===== config.mk =====
export PLATFORM = ihp-sg13g2
export DESIGN_NAME = tdc_capture
export DESIGN_NICKNAME = d
export VERILOG_FILES = /design/src/rtl/tdc_pkg.sv /design/src/rtl/tdc_therm2bin.sv /design/src/rtl/tdc_capture.sv
export SDC_FILE = /design/constraint.sdc
export NUM_CORES = 1
export LEC_CHECK = 0
export ABC_CLOCK_PERIOD_IN_PS = 3100
export BUFFER_PORTS_ARGS = -buffer_cell sg13g2_buf_2
export CAP_MARGIN = 30
export CORE_UTILIZATION = 50
export DETAILED_ROUTE_END_ITERATION = 6
export MAX_ROUTING_LAYER = Metal4
export PLACE_DENSITY = 0.71
export SLEW_MARGIN = 0
export SYNTH_ARGS = -nofsm -noshare
export SYNTH_HDL_FRONTEND = slang
export SYNTH_SLANG_ARGS = --single-unit

===== constraint.sdc =====
create_clock -name clk -period 3.1 [get_ports clk]
set_input_delay 0.155 -clock clk [delete_from_list [all_inputs] [get_ports clk]]
set_output_delay 0.155 -clock clk [all_outputs]
set_load 0.03 [all_outputs]

===== src/rtl/tdc_pkg.sv =====
// Shared types and constants for the tapped-delay-line capture block.
package tdc_pkg;

    typedef enum logic [1:0] {
        ST_IDLE,
        ST_SETTLE,
        ST_ACCUM,
        ST_HOLD
    } tdc_state_t;

    // Cycles spent flushing the two-flop tap synchronizer before sampling.
    localparam int SETTLE_LEN = 2;

    function automatic int count_width(input int n_taps);
        return $clog2(n_taps + 1);
    endfunction

endpackage


===== src/rtl/tdc_therm2bin.sv =====
// Combinational thermometer-to-count decoder for synchronized delay-line taps.
// TDC_BUBBLE_FIX_EN selects the majority-filtered first-zero decoder; otherwise a popcount.
import tdc_pkg::*;

module tdc_therm2bin #(
    parameter int N_TAPS = 16,
    parameter int CW     = count_width(N_TAPS)
) (
    input  logic [N_TAPS-1:0] taps,
    output logic [CW-1:0]     count
);

`ifdef TDC_BUBBLE_FIX_EN
    // Pad below with 1 (edge always entered) and above with 0 (edge never left).
    logic [N_TAPS+1:0] ext;
    logic [N_TAPS-1:0] filt;

    assign ext = {1'b0, taps, 1'b1};

    generate
        for (genvar gi = 0; gi < N_TAPS; gi++) begin : g_maj
            assign filt[gi] = (ext[gi] & ext[gi+1]) |
                              (ext[gi] & ext[gi+2]) |
                              (ext[gi+1] & ext[gi+2]);
        end
    endgenerate

    always_comb begin
        count = CW'(N_TAPS);
        for (int i = N_TAPS - 1; i >= 0; i--) begin
            if (!filt[i]) begin
                count = CW'(i);
            end
        end
    end
`else
    always_comb begin
        count = '0;
        for (int i = 0; i < N_TAPS; i++) begin
            count = count + CW'(taps[i]);
        end
    end
`endif

endmodule


===== src/rtl/tdc_capture.sv =====
// Delay-line TDC capture: synchronizes taps, averages 2^LOG2_AVG decoded samples,
// and holds the result behind a valid/ready handshake. Optional macro: TDC_BUBBLE_FIX_EN.
import tdc_pkg::*;

module tdc_capture #(
    parameter int N_TAPS   = 16,
    parameter int LOG2_AVG = 4
) (
    input  logic              clk,
    input  logic              rst,
    input  logic [N_TAPS-1:0] taps,
    input  logic              start,
    output logic              busy,
    output logic              meas_valid,
    input  logic              meas_ready,
    output logic [7:0]        meas_data,
    output logic [7:0]        last_count
);

    localparam int CW        = count_width(N_TAPS);
    localparam int AW        = CW + LOG2_AVG;
    localparam int PW        = LOG2_AVG + 2;
    localparam int N_SAMPLES = 1 << LOG2_AVG;

    tdc_state_t        state_reg, state_next;
    logic [PW-1:0]     phase_reg;
    logic [N_TAPS-1:0] sync1_reg, sync2_reg;
    logic [AW-1:0]     acc_reg;
    logic [7:0]        meas_data_reg;
    logic [7:0]        last_count_reg;
    logic [CW-1:0]     count;
    logic              sampling;
    logic              finishing;

    tdc_therm2bin #(
        .N_TAPS (N_TAPS),
        .CW     (CW)
    ) u_therm2bin (
        .taps  (sync2_reg),
        .count (count)
    );

    // ACCUM samples for N_SAMPLES cycles, then spends one more cycle dividing into meas_data.
    assign sampling  = (state_reg == ST_ACCUM) && (phase_reg != PW'(N_SAMPLES));
    assign finishing = (state_reg == ST_ACCUM) && (phase_reg == PW'(N_SAMPLES));

    always_ff @(posedge clk or posedge rst) begin
        if (rst) begin
            state_reg <= ST_IDLE;
        end else begin
            state_reg <= state_next;
        end
    end

    always_comb begin
        state_next = state_reg;
        case (state_reg)
            ST_IDLE: begin
                if (start) state_next = ST_SETTLE;
            end
            ST_SETTLE: begin
                if (phase_reg == PW'(SETTLE_LEN - 1)) state_next = ST_ACCUM;
            end
            ST_ACCUM: begin
                if (finishing) state_next = ST_HOLD;
            end
            ST_HOLD: begin
                if (meas_ready) state_next = start ? ST_SETTLE : ST_IDLE;
            end
            default: state_next = ST_IDLE;
        endcase
    end

    always_ff @(posedge clk or posedge rst) begin
        if (rst) begin
            phase_reg      <= '0;
            sync1_reg      <= '0;
            sync2_reg      <= '0;
            acc_reg        <= '0;
            meas_data_reg  <= '0;
            last_count_reg <= '0;
        end else begin
            sync1_reg <= taps;
            sync2_reg <= sync1_reg;

            if (state_next != state_reg) begin
                phase_reg <= '0;
            end else begin
                phase_reg <= phase_reg + PW'(1);
            end

            if (state_next == ST_SETTLE && state_reg != ST_SETTLE) begin
                acc_reg <= '0;
            end else if (sampling) begin
                acc_reg <= acc_reg + AW'(count);
            end

            if (sampling) begin
                last_count_reg <= 8'(count);
            end

            if (finishing) begin
                meas_data_reg <= 8'(acc_reg >> LOG2_AVG);
            end
        end
    end

    assign busy       = (state_reg != ST_IDLE);
    assign meas_valid = (state_reg == ST_HOLD);
    assign meas_data  = meas_data_reg;
    assign last_count = last_count_reg;

endmodule

# After elaboration in Yosys (flattened, before gate mapping)
# Cells that the tools add are included.
# op_classes
n_addsub	17
n_mul	0
div_mod_pow	0
n_lt_le_gt_ge	0
eq_ne	9
n_shift	0
n_mux	9
n_bitwise	0
n_reduce_logical	6
# op_table
cell	n
$add A5 B1 Y5	14
$mux W9	2
$add A9 B5 Y9	1
$mux W2	4
$pmux W2 S4	1
$add A6 B1 Y6 const B	1
$eq A6 B1 Y1 const B	1
$eq A6 B5 Y1 const B	1
$mux W6	1
$ne A6 B5 Y1 const B	1
$eq A2 B1 Y1 const B	2
$eq A2 B2 Y1 const B	2
$reduce_bool A2 Y1	2
$logic_and A1 B1 Y1	3
$add A1 B1 Y2	1
$logic_not A2 Y1	1
$ne A2 B1 Y1 const B	1
$ne A2 B2 Y1	1
$mux W1	1
# totals
register_bits	59
latch_bits	0
mem_bits_rw	0
romBits	0
input_bits	20
output_inout_bits	18
memories	0

# Logic depth before layout (Yosys ltp)
# Gate-level depths: netlist of run 1.
# logic_depth
ltp_word	18
ltp_mapped	14
ltp_nobuf	13

# Cells and area by module
# Synthesis of run 1 repeated with hierarchy kept, for this count alone.
# unflattened
cells_unflattened	293
hier_area_um2	5254.3
# by_module_without_submodules
module	n_inst	cells_each	area_each_um2
tdc_capture	1	182	4111.4
tdc_therm2bin	1	111	1142.9

# Least setup slack after synthesis of run 1
# Ideal clock, no wire load.
# synth_timing
path_type	flip-flop to flip-flop
from	reg sync2_reg[2]
to	reg acc_reg[7]
setup_ns	0.122
arrival_ns	2.327
t_required_ns	2.978
slack_ns	0.651
path_stages_with_launch	14
synth_period_minus_slack_ns	2.449
path_cell_list	dfrbpq_1 -> xor2_1 -> xnor2_1 -> xor2_1 -> xnor2_1 -> xnor2_1 -> o21ai_1 -> a221oi_1 -> nand3b_1 -> and2_1 -> o21ai_1 -> nand3b_1 -> nand4_1 -> mux2_1
# synth_via
elab_chain_len	17
# synth_rtl
element	line	text
from (decl)	tdc_capture.sv:27	logic [N_TAPS-1:0] sync1_reg, sync2_reg;
from (signal assigned)	tdc_capture.sv:84	sync2_reg <= sync1_reg;
$add A5 B1 Y5 (14 in a row)	tdc_therm2bin.sv:40	count = count + CW'(taps[i]);
$add A9 B5 Y9	tdc_capture.sv:95	acc_reg <= acc_reg + AW'(count);
$mux W9	tdc_capture.sv:94	end else if (sampling) begin
$mux W9	tdc_capture.sv:92	if (state_next == ST_SETTLE && state_reg != ST_SETTLE) begin
to (signal assigned)	tdc_capture.sv:95	
to (decl)	tdc_capture.sv:28	logic [AW-1:0] acc_reg;
# No other way between the ends. The select of a mux whose other input is x is not followed.
# A chain may end at the register's enable or synchronous reset.

# Worst setup path in the final report of run 1
# layout_timing
from	reg sync2_reg[4]
to	reg acc_reg[7]
# layout_via
elab_chain_len	15
# layout_rtl
element	line
$add A5 B1 Y5 (12 in a row)	tdc_therm2bin.sv:40
$add A9 B5 Y9	tdc_capture.sv:95
$mux W9	tdc_capture.sv:94
$mux W9	tdc_capture.sv:92
# No other way between the ends. The select of a mux whose other input is x is not followed.

==> results of run 1 <==
==> power groups by stage <==
stage / Clock [mW] / Combinational, mW / Sequential, mW
floorplan: 0 / 0.542 / 1.24
global placement: 0 / 0.695 / 1.24
detailed placement: 0 / 0.713 / 1.24
CTS: 0.618 / 0.726 / 1.23
global route: 0.653 / 0.820 / 1.25
finish: 0.603 / 0.733 / 1.23
==> per-layer routing <==
layer	vias to the layer above	routed length, microns	global-route usage	share of wire
Metal4	0	259	0	0.028
Metal2	1163	5250	0.174	0.56
Metal3	59	3780	0.0927	0.41
Metal5	-	0	-	0
Metal1	1490	-	-	-
==> Yosys cell counts <==
master / instances / area (sq um)
a221oi_1: 4 / 58.1
a21oi_1: 16 / 145
and2_1: 8 / 72.6
a21o_1: 12 / 152
nor2b_2: 1 / 12.7
nor2_1: 47 / 341
o21ai_1: 36 / 327
nor2_2: 1 / 10.9
nand2_2: 1 / 10.9
nand4_1: 12 / 131
mux2_1: 6 / 109
nor2b_1: 3 / 27.2
and3_1: 1 / 12.7
xnor2_1: 20 / 290
or4_1: 1 / 14.5
nor4_2: 1 / 21.8
a22oi_1: 10 / 108
nor3_2: 1 / 16.3
tielo: 1 / 7.26
nor3_1: 14 / 127
nand3_1: 18 / 163
buf_2: 1 / 9.07
dfrbpq_1: 59 / 2890
and4_1: 2 / 29.0
nand2_1: 29 / 210
xor2_1: 12 / 174
a21oi_2: 3 / 43.5
nand3b_1: 5 / 63.5
buf_1: 12 / 87.1
or2_1: 9 / 81.6
or3_1: 1 / 12.7
inv_1: 12 / 65.3
nor4_1: 4 / 43.5
or2_2: 1 / 10.9
nand2b_1: 9 / 81.6
==> metrics by stage <==
stage / instance area [sq um] / total power [mW] / worst slack, ps
2_1_floorplan: 6000 / 1.78 / 651
3_3_place_gp: 6280 / 1.93 / 466
3_5_place_dp: 6280 / 1.95 / 276
4_1_cts: 6960 / 2.58 / 264
5_1_grt: 6970 / 2.72 / 109
6_report: 6970 / 2.57 / 422
==> layout make-up <==
type / count / share of cell area
Clock inverter: 5 / 0.00390
Sequential cell: 59 / 0.414
Timing Repair Buffer: 62 / 0.0937
Clock buffer: 17 / 0.0562
Multi-Input combinational cell: 288 / 0.416
Inverter: 12 / 0.00937
Tie cell: 6 / 0.00624
==> cells in the final DEF (no fill, tap or decap), types with 5 or more instances in the layout <==
cell and n:
xnor2_1 20, nand2_1 29, nor3_1 14, buf_2 32, nand3_1 18, buf_1 14
o21ai_1 36, and2_1 8, or2_1 9, mux2_1 6, dfrbpq_1 59, inv_1 17
a22oi_1 10, a21oi_1 16, nand4_1 12, buf_8 16, nand3b_1 5, xor2_1 12
nand2b_1 9, a21o_1 12, dlygate4sd3_1 16, nor2_1 47, tielo 6
==> critical path, delay by kind of cell, from the launching register on <==
kind,cells,cell delay (ps)
xor+xnor,5,1090
simple gates,4,580
compound gates,3,370
flops,1,220
mux,1,160
buf+inv,1,120
==> logic make-up (layout without fill, tap and decap cells) <==
kind of cell | Yosys count | after routing
buffers and inverters | 25 | 96
xor gates and xnor gates | 32 | 32
muxes | 6 | 6
DFF | 59 | 59
AOI/OAI and AO/OA | 81 | 81
other | 1 | 6
and+or+nand+nor | 169 | 169
==> worst max path at each step <==
stage,startpoint,to,slack [ps],depth (start not counted)
2_1_floorplan,sync2_reg[2],acc_reg[7],650,13
3_3_place_gp,sync2_reg[2],acc_reg[8],470,13
3_5_place_dp,sync2_reg[2],acc_reg[7],280,13
4_1_cts,sync2_reg[2],acc_reg[7],260,13
5_1_grt,sync2_reg[4],acc_reg[8],110,13
6_report,sync2_reg[4],acc_reg[7],420,14
==> timing repair <==
item | CTS | global route
hold buffers | 16 | 0
resized for setup | 0 | 0
hold endpoints to repair | 16 | 0
setup buffers | 0 | 2
setup endpoints to repair | 0 | 6
==> impl_metrics.json, run 1 <==
{
  "regArea_sq_mm": 0.00289,
  "holdWs_ps": 109,
  "pwr-share-seq": 0.480,
  "yosys.area_share.simple": 0.251,
  "wirelength_mm": 9.29,
  "core_area_sq_mm": 0.0115,
  "p_sw_frac": 0.287,
  "ios": 38,
  "fin_cells": 449,
  "clock_skew_ps": 4.81,
  "drive_gt1_frac": 0.129,
  "r2r_cells": 14,
  "antenna_found_initial": 0,
  "grt_pass1_wl_mm": 15.8,
  "status": "finished, violations left",
  "r2r-start": "sync2_reg[4]",
  "rrSetupSlack_ps": 420,
  "cts_root_buffer": "buf_4",
  "pwr-share-comb": 0.285,
  "ir_worst_vdd_v": 0.00355,
  "end_kind": "flip-flop",
  "grt_pass1_vias": 2652,
  "clock.fmax_ghz": 0.373,
  "netlist_area_sq_mm": 0.00596,
  "firstDrtPassIters": 4,
  "internal-power_mw": 1.83,
  "die-area_sq_mm": 0.0208,
  "switchingPower_uw": 738,
  "yosys_warnings": 1,
  "synth.avg_cell_area_sq_um": 16.0,
  "startpoint_type": "flip-flop",
  "yosysUniqueCellTypes": 35,
  "yosys.area_share.xor_xnor": 0.0779,
  "drc": 0,
  "final_core_util": 0.607,
  "failed_checks": "max-fanout violations",
  "yosysSeqAreaShare": 0.485,
  "cts_made_buffers": 17,
  "vias": 2712,
  "dieWidth_microns": 144,
  "drtIter0Drc": 172,
  "critPathRequiredTime_ps": 3310,
  "insertion_delay_ps": 330,
  "finalHoldViolCount": 0,
  "critPathMaxStageDelay_ps": 300,
  "clockBufferDepth": 2,
  "viasPerCell": 6.04,
  "crit_path_top_delay_cell": "xnor2_1",
  "finalCritPeriodShare": 0.864,
  "period_needed_ps": 2680,
  "nWellTaps": 0,
  "start_util": 0.519,
  "wire_per_inst_microns": 20.7,
  "synth_compound_area_frac": 0.140,
  "ant_nets": 0,
  "p_per_area_mw_per_mm2": 368,
  "drv_slew": 0,
  "crit_arrival_ps": 2880,
  "gp_congestion": 0.587,
  "p_leak_nw": 328,
  "grt-ovfl-total": 0,
  "worst-path-max-fanout": 8,
  "io_buffers": 31,
  "final-setup-viol-count": 0,
  "worstMarginPinSlew_ps": 392,
  "nFillCells": 587,
  "muxShareOfSynthArea": 0.0183,
  "drv_fanout": 1,
  "ys_seq_elements": 59,
  "clkPwrFrac": 0.235,
  "dp_cells": 409,
  "hold_class": "in2async",
  "path_cells": "xor2_1, xnor2_1, xor2_1, buf_2, xnor2_1, xnor2_1, o21ai_1, a221oi_1, nand3b_1, and2_1, o21ai_1, nand3b_1, nand4_1, mux2_1",
  "rsz0062_at_grt": "false",
  "grt_use_total": 0.0893,
  "crit_type": "reg2reg",
  "htree_levels": 4,
  "synth_comb_area_leader": "simple AND/OR/NAND/NOR gates",
  "grt_max_degree": 17,
  "clk_pin_slew_worst_paths_ps": 30,
  "hpwl_mm": 7.12,
  "cts_sinks": 59,
  "setup_tns_ps": 0,
  "areaGrowthSynthToFinish_pct": 17.0,
  "crit_top_cell": "xnor2_1",
  "diodes": 0,
  "synthCells": 373,
  "std_cell_rows": 28,
  "slew-limit-headroom": 0.844,
  "cts_tree": "done",
  "maxCapViolCount": 0,
  "final_nets": 466,
  "multiInputGateArea_sq_mm": 0.00290,
  "worstReg2RegEnd": "acc_reg[7]",
  "die_height_microns": 144
}
Power figures use the tool's default switching activity.
==> run 2: changes to the inputs <==
REMOVE_ABC_BUFFERS = 1   (was not set)
==> run 2 against run 1 <==
- the flow still finishes with violations (max-fanout violations)
- highest routed layer unchanged
- global-route usage rose by 0.36 points
- cell area rose by 0.31%
- hold slack got worse by 20 ps
- wire length rose by 3.2%
- fmax fell by 2.0%
==> impl_metrics.json, run 2 (synthesis gave the netlist of run 1 again) <==
{
  "drc": 0,
  "std_cell_rows": 28,
  "core_area_sq_mm": 0.0115,
  "drv_fanout": 1,
  "rsz0062_at_grt": "false",
  "ant_nets": 0,
  "diodes": 0,
  "hold_class": "in2reg",
  "areaGrowthSynthToFinish_pct": 17.3,
  "drtIter0Drc": 184,
  "cts_tree": "done",
  "clockBufferDepth": 2,
  "final_nets": 469,
  "failed_checks": "max-fanout violations",
  "grt-ovfl-total": 0,
  "die-area_sq_mm": 0.0208,
  "finalCritPeriodShare": 0.882,
  "crit_type": "reg2reg",
  "cts_root_buffer": "buf_4",
  "final_cell_mix": "dfrbpq_1, nor2_1, o21ai_1",
  "insertion_delay_ps": 330,
  "startpoint_type": "flip-flop",
  "status": "finished, violations left",
  "htree_levels": 4,
  "grt_pass1_wl_mm": 16.4,
  "io_buffers": 31,
  "slew-limit-headroom": 0.834,
  "p_per_area_mw_per_mm2": 369,
  "grt_pass1_vias": 2853,
  "end_kind": "flip-flop",
  "p_leak_nw": 324,
  "die_height_microns": 144,
  "dieWidth_microns": 144,
  "final_common_cell": "dfrbpq_1",
  "nFillCells": 598,
  "gp_congestion": 0.596,
  "grt_max_degree": 17,
  "cts_sinks": 59,
  "ir_worst_vdd_v": 0.00365,
  "ios": 38,
  "final-setup-viol-count": 0,
  "worst-path-max-fanout": 7,
  "hpwl_mm": 7.16,
  "clk_pin_slew_worst_paths_ps": 30,
  "crit_arrival_ps": 2950,
  "vias": 2774,
  "finalHoldViolCount": 0,
  "clock.fmax_ghz": 0.366,
  "worstMarginPinSlew_ps": 416,
  "maxCapViolCount": 0,
  "cts_made_buffers": 17,
  "holdWs_ps": 89.5,
  "grt_use_total": 0.0929,
  "antenna_found_initial": 0,
  "viasPerCell": 6.14,
  "critPathRequiredTime_ps": 3320,
  "drv_slew": 0,
  "setup_tns_ps": 0,
  "drive_gt1_frac": 0.128,
  "wirelength_mm": 9.59,
  "period_needed_ps": 2730,
  "firstDrtPassIters": 4,
  "nWellTaps": 0,
  "clock_skew_ps": 7.86,
  "start_util": 0.519,
  "wire_per_inst_microns": 21.2
}
run 2: changes by cell type in the layout (fill, tap and decap cells not counted), sizes merged:
cell | before | now
buf | 63 | 66
run 2: metal layers:
| layer | wire length, microns | track usage |
|---|---|---|
| Metal3 | 4030 | 0.100 |
| Metal5 | 0 | - |
| Metal4 | 285 | 0.00197 |
| Metal2 | 5280 | 0.174 |
run 2: area by class of cell:
type	count	area (sq um)	area share
multi-input cells	288	2900	0.415
flip-flops and latches	59	2890	0.413
repair buffers	65	675	0.0965
clock buffers	17	392	0.0560
inverters	12	65.3	0.00934
tie cells	6	43.5	0.00622
clock inverters	5	27.2	0.00389
run 2: timing repair:
item,in CTS,in global routing
endpoints found under the hold margin,16,0
gates resized for setup,0,0
setup buffers,0,5
setup endpoints to repair,0,6
hold buffers,16,0
run 2: path summary, 6_finish.rpt:
path                              start            to  slack, ps  cells after the start
min in group asynchronous           rst  sync1_reg[6]        140                      2
max in group asynchronous           rst    acc_reg[2]       2410                      4
hold / removal               meas_ready  state_reg[1]         90                      4
hold reg to reg            sync1_reg[9]  sync2_reg[9]        190                      0
setup / recovery           sync2_reg[2]    acc_reg[8]        370                     13
setup reg to reg           sync2_reg[2]    acc_reg[8]        370                     13
run 2: worst max-delay path: stages, from the launching register on:
cell      delay [ps]
dfrbpq_1         220
xor2_1           150
xnor2_1          290
xor2_1           250
xnor2_1          280
a21oi_1          180
nor4_2           170
a21oi_2           90
nor2_2           180
xor2_1           270
a21oi_2          110
nor3_1           200
nor3_2            90
mux2_1           140
run 2: stage by stage:
stage	worst slack (ps)	cell area [sq um]	utilization	std cells	power (mW)
3_5_place_dp	215	6280	0.547	409	1.95
2_1_floorplan	528	5900	-	365	1.77
3_3_place_gp	399	6280	0.547	409	1.93
6_report	366	7000	0.609	452	2.58
5_1_grt	120	7000	0.609	452	2.72
4_1_cts	202	6960	0.606	447	2.58
run 2: where the power goes:
group          internal [mW]  total [mW]  switching (mW)
Sequential              1.16        1.23          0.0716
Clock                  0.393       0.607           0.214
Combinational          0.287       0.743           0.456
==> run 3: changes to the inputs <==
CTS_BUF_LIST = sg13g2_buf_4 sg13g2_buf_8 sg13g2_buf_16   (was not set)
GPL_ROUTABILITY_DRIVEN = 0   (was not set)
==> run 3 against run 2 <==
- the flow still finishes with violations (max-fanout violations)
- register-to-register slack barely moved
- fmax hardly changed
- via count increased by 0.29%
- sequential share of layout area decreased by 2.0 points
- critical path type unchanged
- highest routed layer unchanged
==> impl_metrics.json, run 3 (synthesis gave the netlist of run 1 again) <==
{
  "critPathRequiredTime_ps": 3440,
  "areaGrowthSynthToFinish_pct": 23.5,
  "p_leak_nw": 316,
  "clkPwrFrac": 0.351,
  "period_needed_ps": 2740,
  "finalCritPeriodShare": 0.882,
  "final_common_cell": "dfrbpq_1",
  "crit_type": "reg2reg",
  "slew-limit-headroom": 0.832,
  "placed_cell_area_sq_mm": 0.00628,
  "failed_checks": "max-fanout violations",
  "clk_pin_slew_worst_paths_ps": 30,
  "crit_buf_inv": 0,
  "grt_pass1_vias": 2824,
  "final_nets": 470,
  "htree_levels": 4,
  "nFillCells": 557,
  "ctsResizeCount": 0,
  "startpoint": "sync2_reg[2]",
  "crit_arrival_ps": 3080,
  "status": "finished, violations left",
  "maxCapViolCount": 0,
  "firstDrtPassIters": 4,
  "finalHoldViolCount": 0,
  "vias": 2782,
  "diodes": 0,
  "start_util": 0.519,
  "cts_tree": "done",
  "hold_class": "in2async",
  "io_buffers": 31,
  "grt_use_total": 0.0925,
  "ant_nets": 0,
  "cts_made_buffers": 17,
  "wire_per_inst_microns": 21.2,
  "stdcell_area_sq_mm": 0.00736,
  "crit_top_cell": "xor2_1",
  "ios": 38,
  "cts_root_buffer": "buf_4",
  "drv_slew": 0,
  "setup_tns_ps": 0,
  "startpoint_type": "flip-flop",
  "internal-power_mw": 2.24,
  "drtIter0Drc": 198,
  "insertion_delay_ps": 450,
  "clock.fmax_ghz": 0.366,
  "cts_sinks": 59,
  "antenna_found_initial": 0,
  "core_area_sq_mm": 0.0115,
  "die-area_sq_mm": 0.0208,
  "std_cell_rows": 28,
  "critical_path.top_delay_family": "XOR/XNOR gates",
  "switchingPower_uw": 805,
  "grt_max_degree": 17,
  "dieWidth_microns": 144,
  "worst-path-max-fanout": 7,
  "drive_gt1_frac": 0.128,
  "clockBufferDepth": 2,
  "path_cells": "xor2_1, xnor2_1, xor2_1, xnor2_1, a21oi_1, nor4_2, a21oi_2, nor2_2, xor2_1, a21oi_2, nor3_1, nor3_2, mux2_1",
  "hpwl_mm": 7.16,
  "final_cell_mix": "dfrbpq_1, nor2_1, o21ai_1",
  "pwr-share-seq": 0.404,
  "clock_skew_ps": 6.03,
  "end_kind": "flip-flop",
  "drv_fanout": 1,
  "r2r-start": "sync2_reg[2]",
  "final-setup-viol-count": 0,
  "grt_pass1_wl_mm": 16.3,
  "grt-ovfl-total": 0,
  "critPathMaxStageDelay_ps": 300,
  "wirelength_mm": 9.60,
  "nWellTaps": 0,
  "p_sw_frac": 0.265,
  "rsz0062_at_grt": "false",
  "p_per_area_mw_per_mm2": 413,
  "viasPerCell": 6.14,
  "drc": 0,
  "die_height_microns": 144,
  "ir_worst_vdd_v": 0.00653,
  "pwr-share-comb": 0.245,
  "worstMarginPinSlew_ps": 420,
  "crit_path_top_delay_cell": "xnor2_1"
}
-- run 3: cell count changes in the layout (fill, tap and decap cells not counted) --
| cell | previous run | this run |
|---|---|---|
| buf_16 | 0 | 16 |
| buf_8 | 16 | 0 |
| dlygate4sd3_1 | 16 | 17 |
-- run 3: area by class of cell --
cell class | instances | area (sq um) | share of cell area
multi-input cells | 288 | 2900 | 0.394
flip-flops and latches | 59 | 2890 | 0.393
clock buffers | 17 | 740 | 0.101
repair buffers | 66 | 691 | 0.0939
inverters | 12 | 65.3 | 0.00887
tie cells | 6 | 43.5 | 0.00592
clock inverters | 5 | 27.2 | 0.00370
-- run 3: repair_timing --
action / in CTS / in global routing
setup buffers: 0 / 5
setup endpoints to repair: 0 / 6
hold buffers: 17 / 0
endpoints found under the hold margin: 18 / 0
-- run 3: worst paths after layout --
check / to / slack [ps] / cells after the start
worst max register to register: acc_reg[8] / 360 / 13
max in group asynchronous: acc_reg[2] / 2510 / 4
worst min-delay path: sync2_reg[6] / 10 / 2
worst min register to register: sync2_reg[11] / 190 / 0
min in group clk: phase_reg[0] / 20 / 4
worst max-delay path: acc_reg[8] / 360 / 13
-- run 3: power by group through the flow --
stage	Clock (mW)	Combinational [mW]	Sequential (mW)
6_report	1.07	0.745	1.23
2_1_floorplan	0	0.531	1.24
3_3_place_gp	0	0.693	1.24
4_1_cts	1.09	0.726	1.23
5_1_grt	1.12	0.830	1.24
3_5_place_dp	0	0.708	1.24
-- run 3: routing by layer --
layer / track usage / wire (microns) / vias to the layer above
Metal5: - / 0 / -
Metal4: 0.000438 / 173 / 0
Metal3: 0.101 / 3990 / 44
Metal2: 0.173 / 5440 / 1238
Metal1: - / - / 1500
-- run 3: per-stage QoR --
stage / worst slack [ps] / hold WS, ps / total power, mW / std cells / utilization
after global routing: 128 / 5.81 / 3.19 / 453 / 0.641
after CTS: 215 / 10.4 / 3.04 / 448 / 0.638
after detailed placement: 215 / 184 / 1.95 / 409 / 0.547
final: 365 / 13.1 / 3.04 / 453 / 0.641
after global placement: 399 / 184 / 1.93 / 409 / 0.547
after floorplan: 528 / 184 / 1.77 / 365 / -
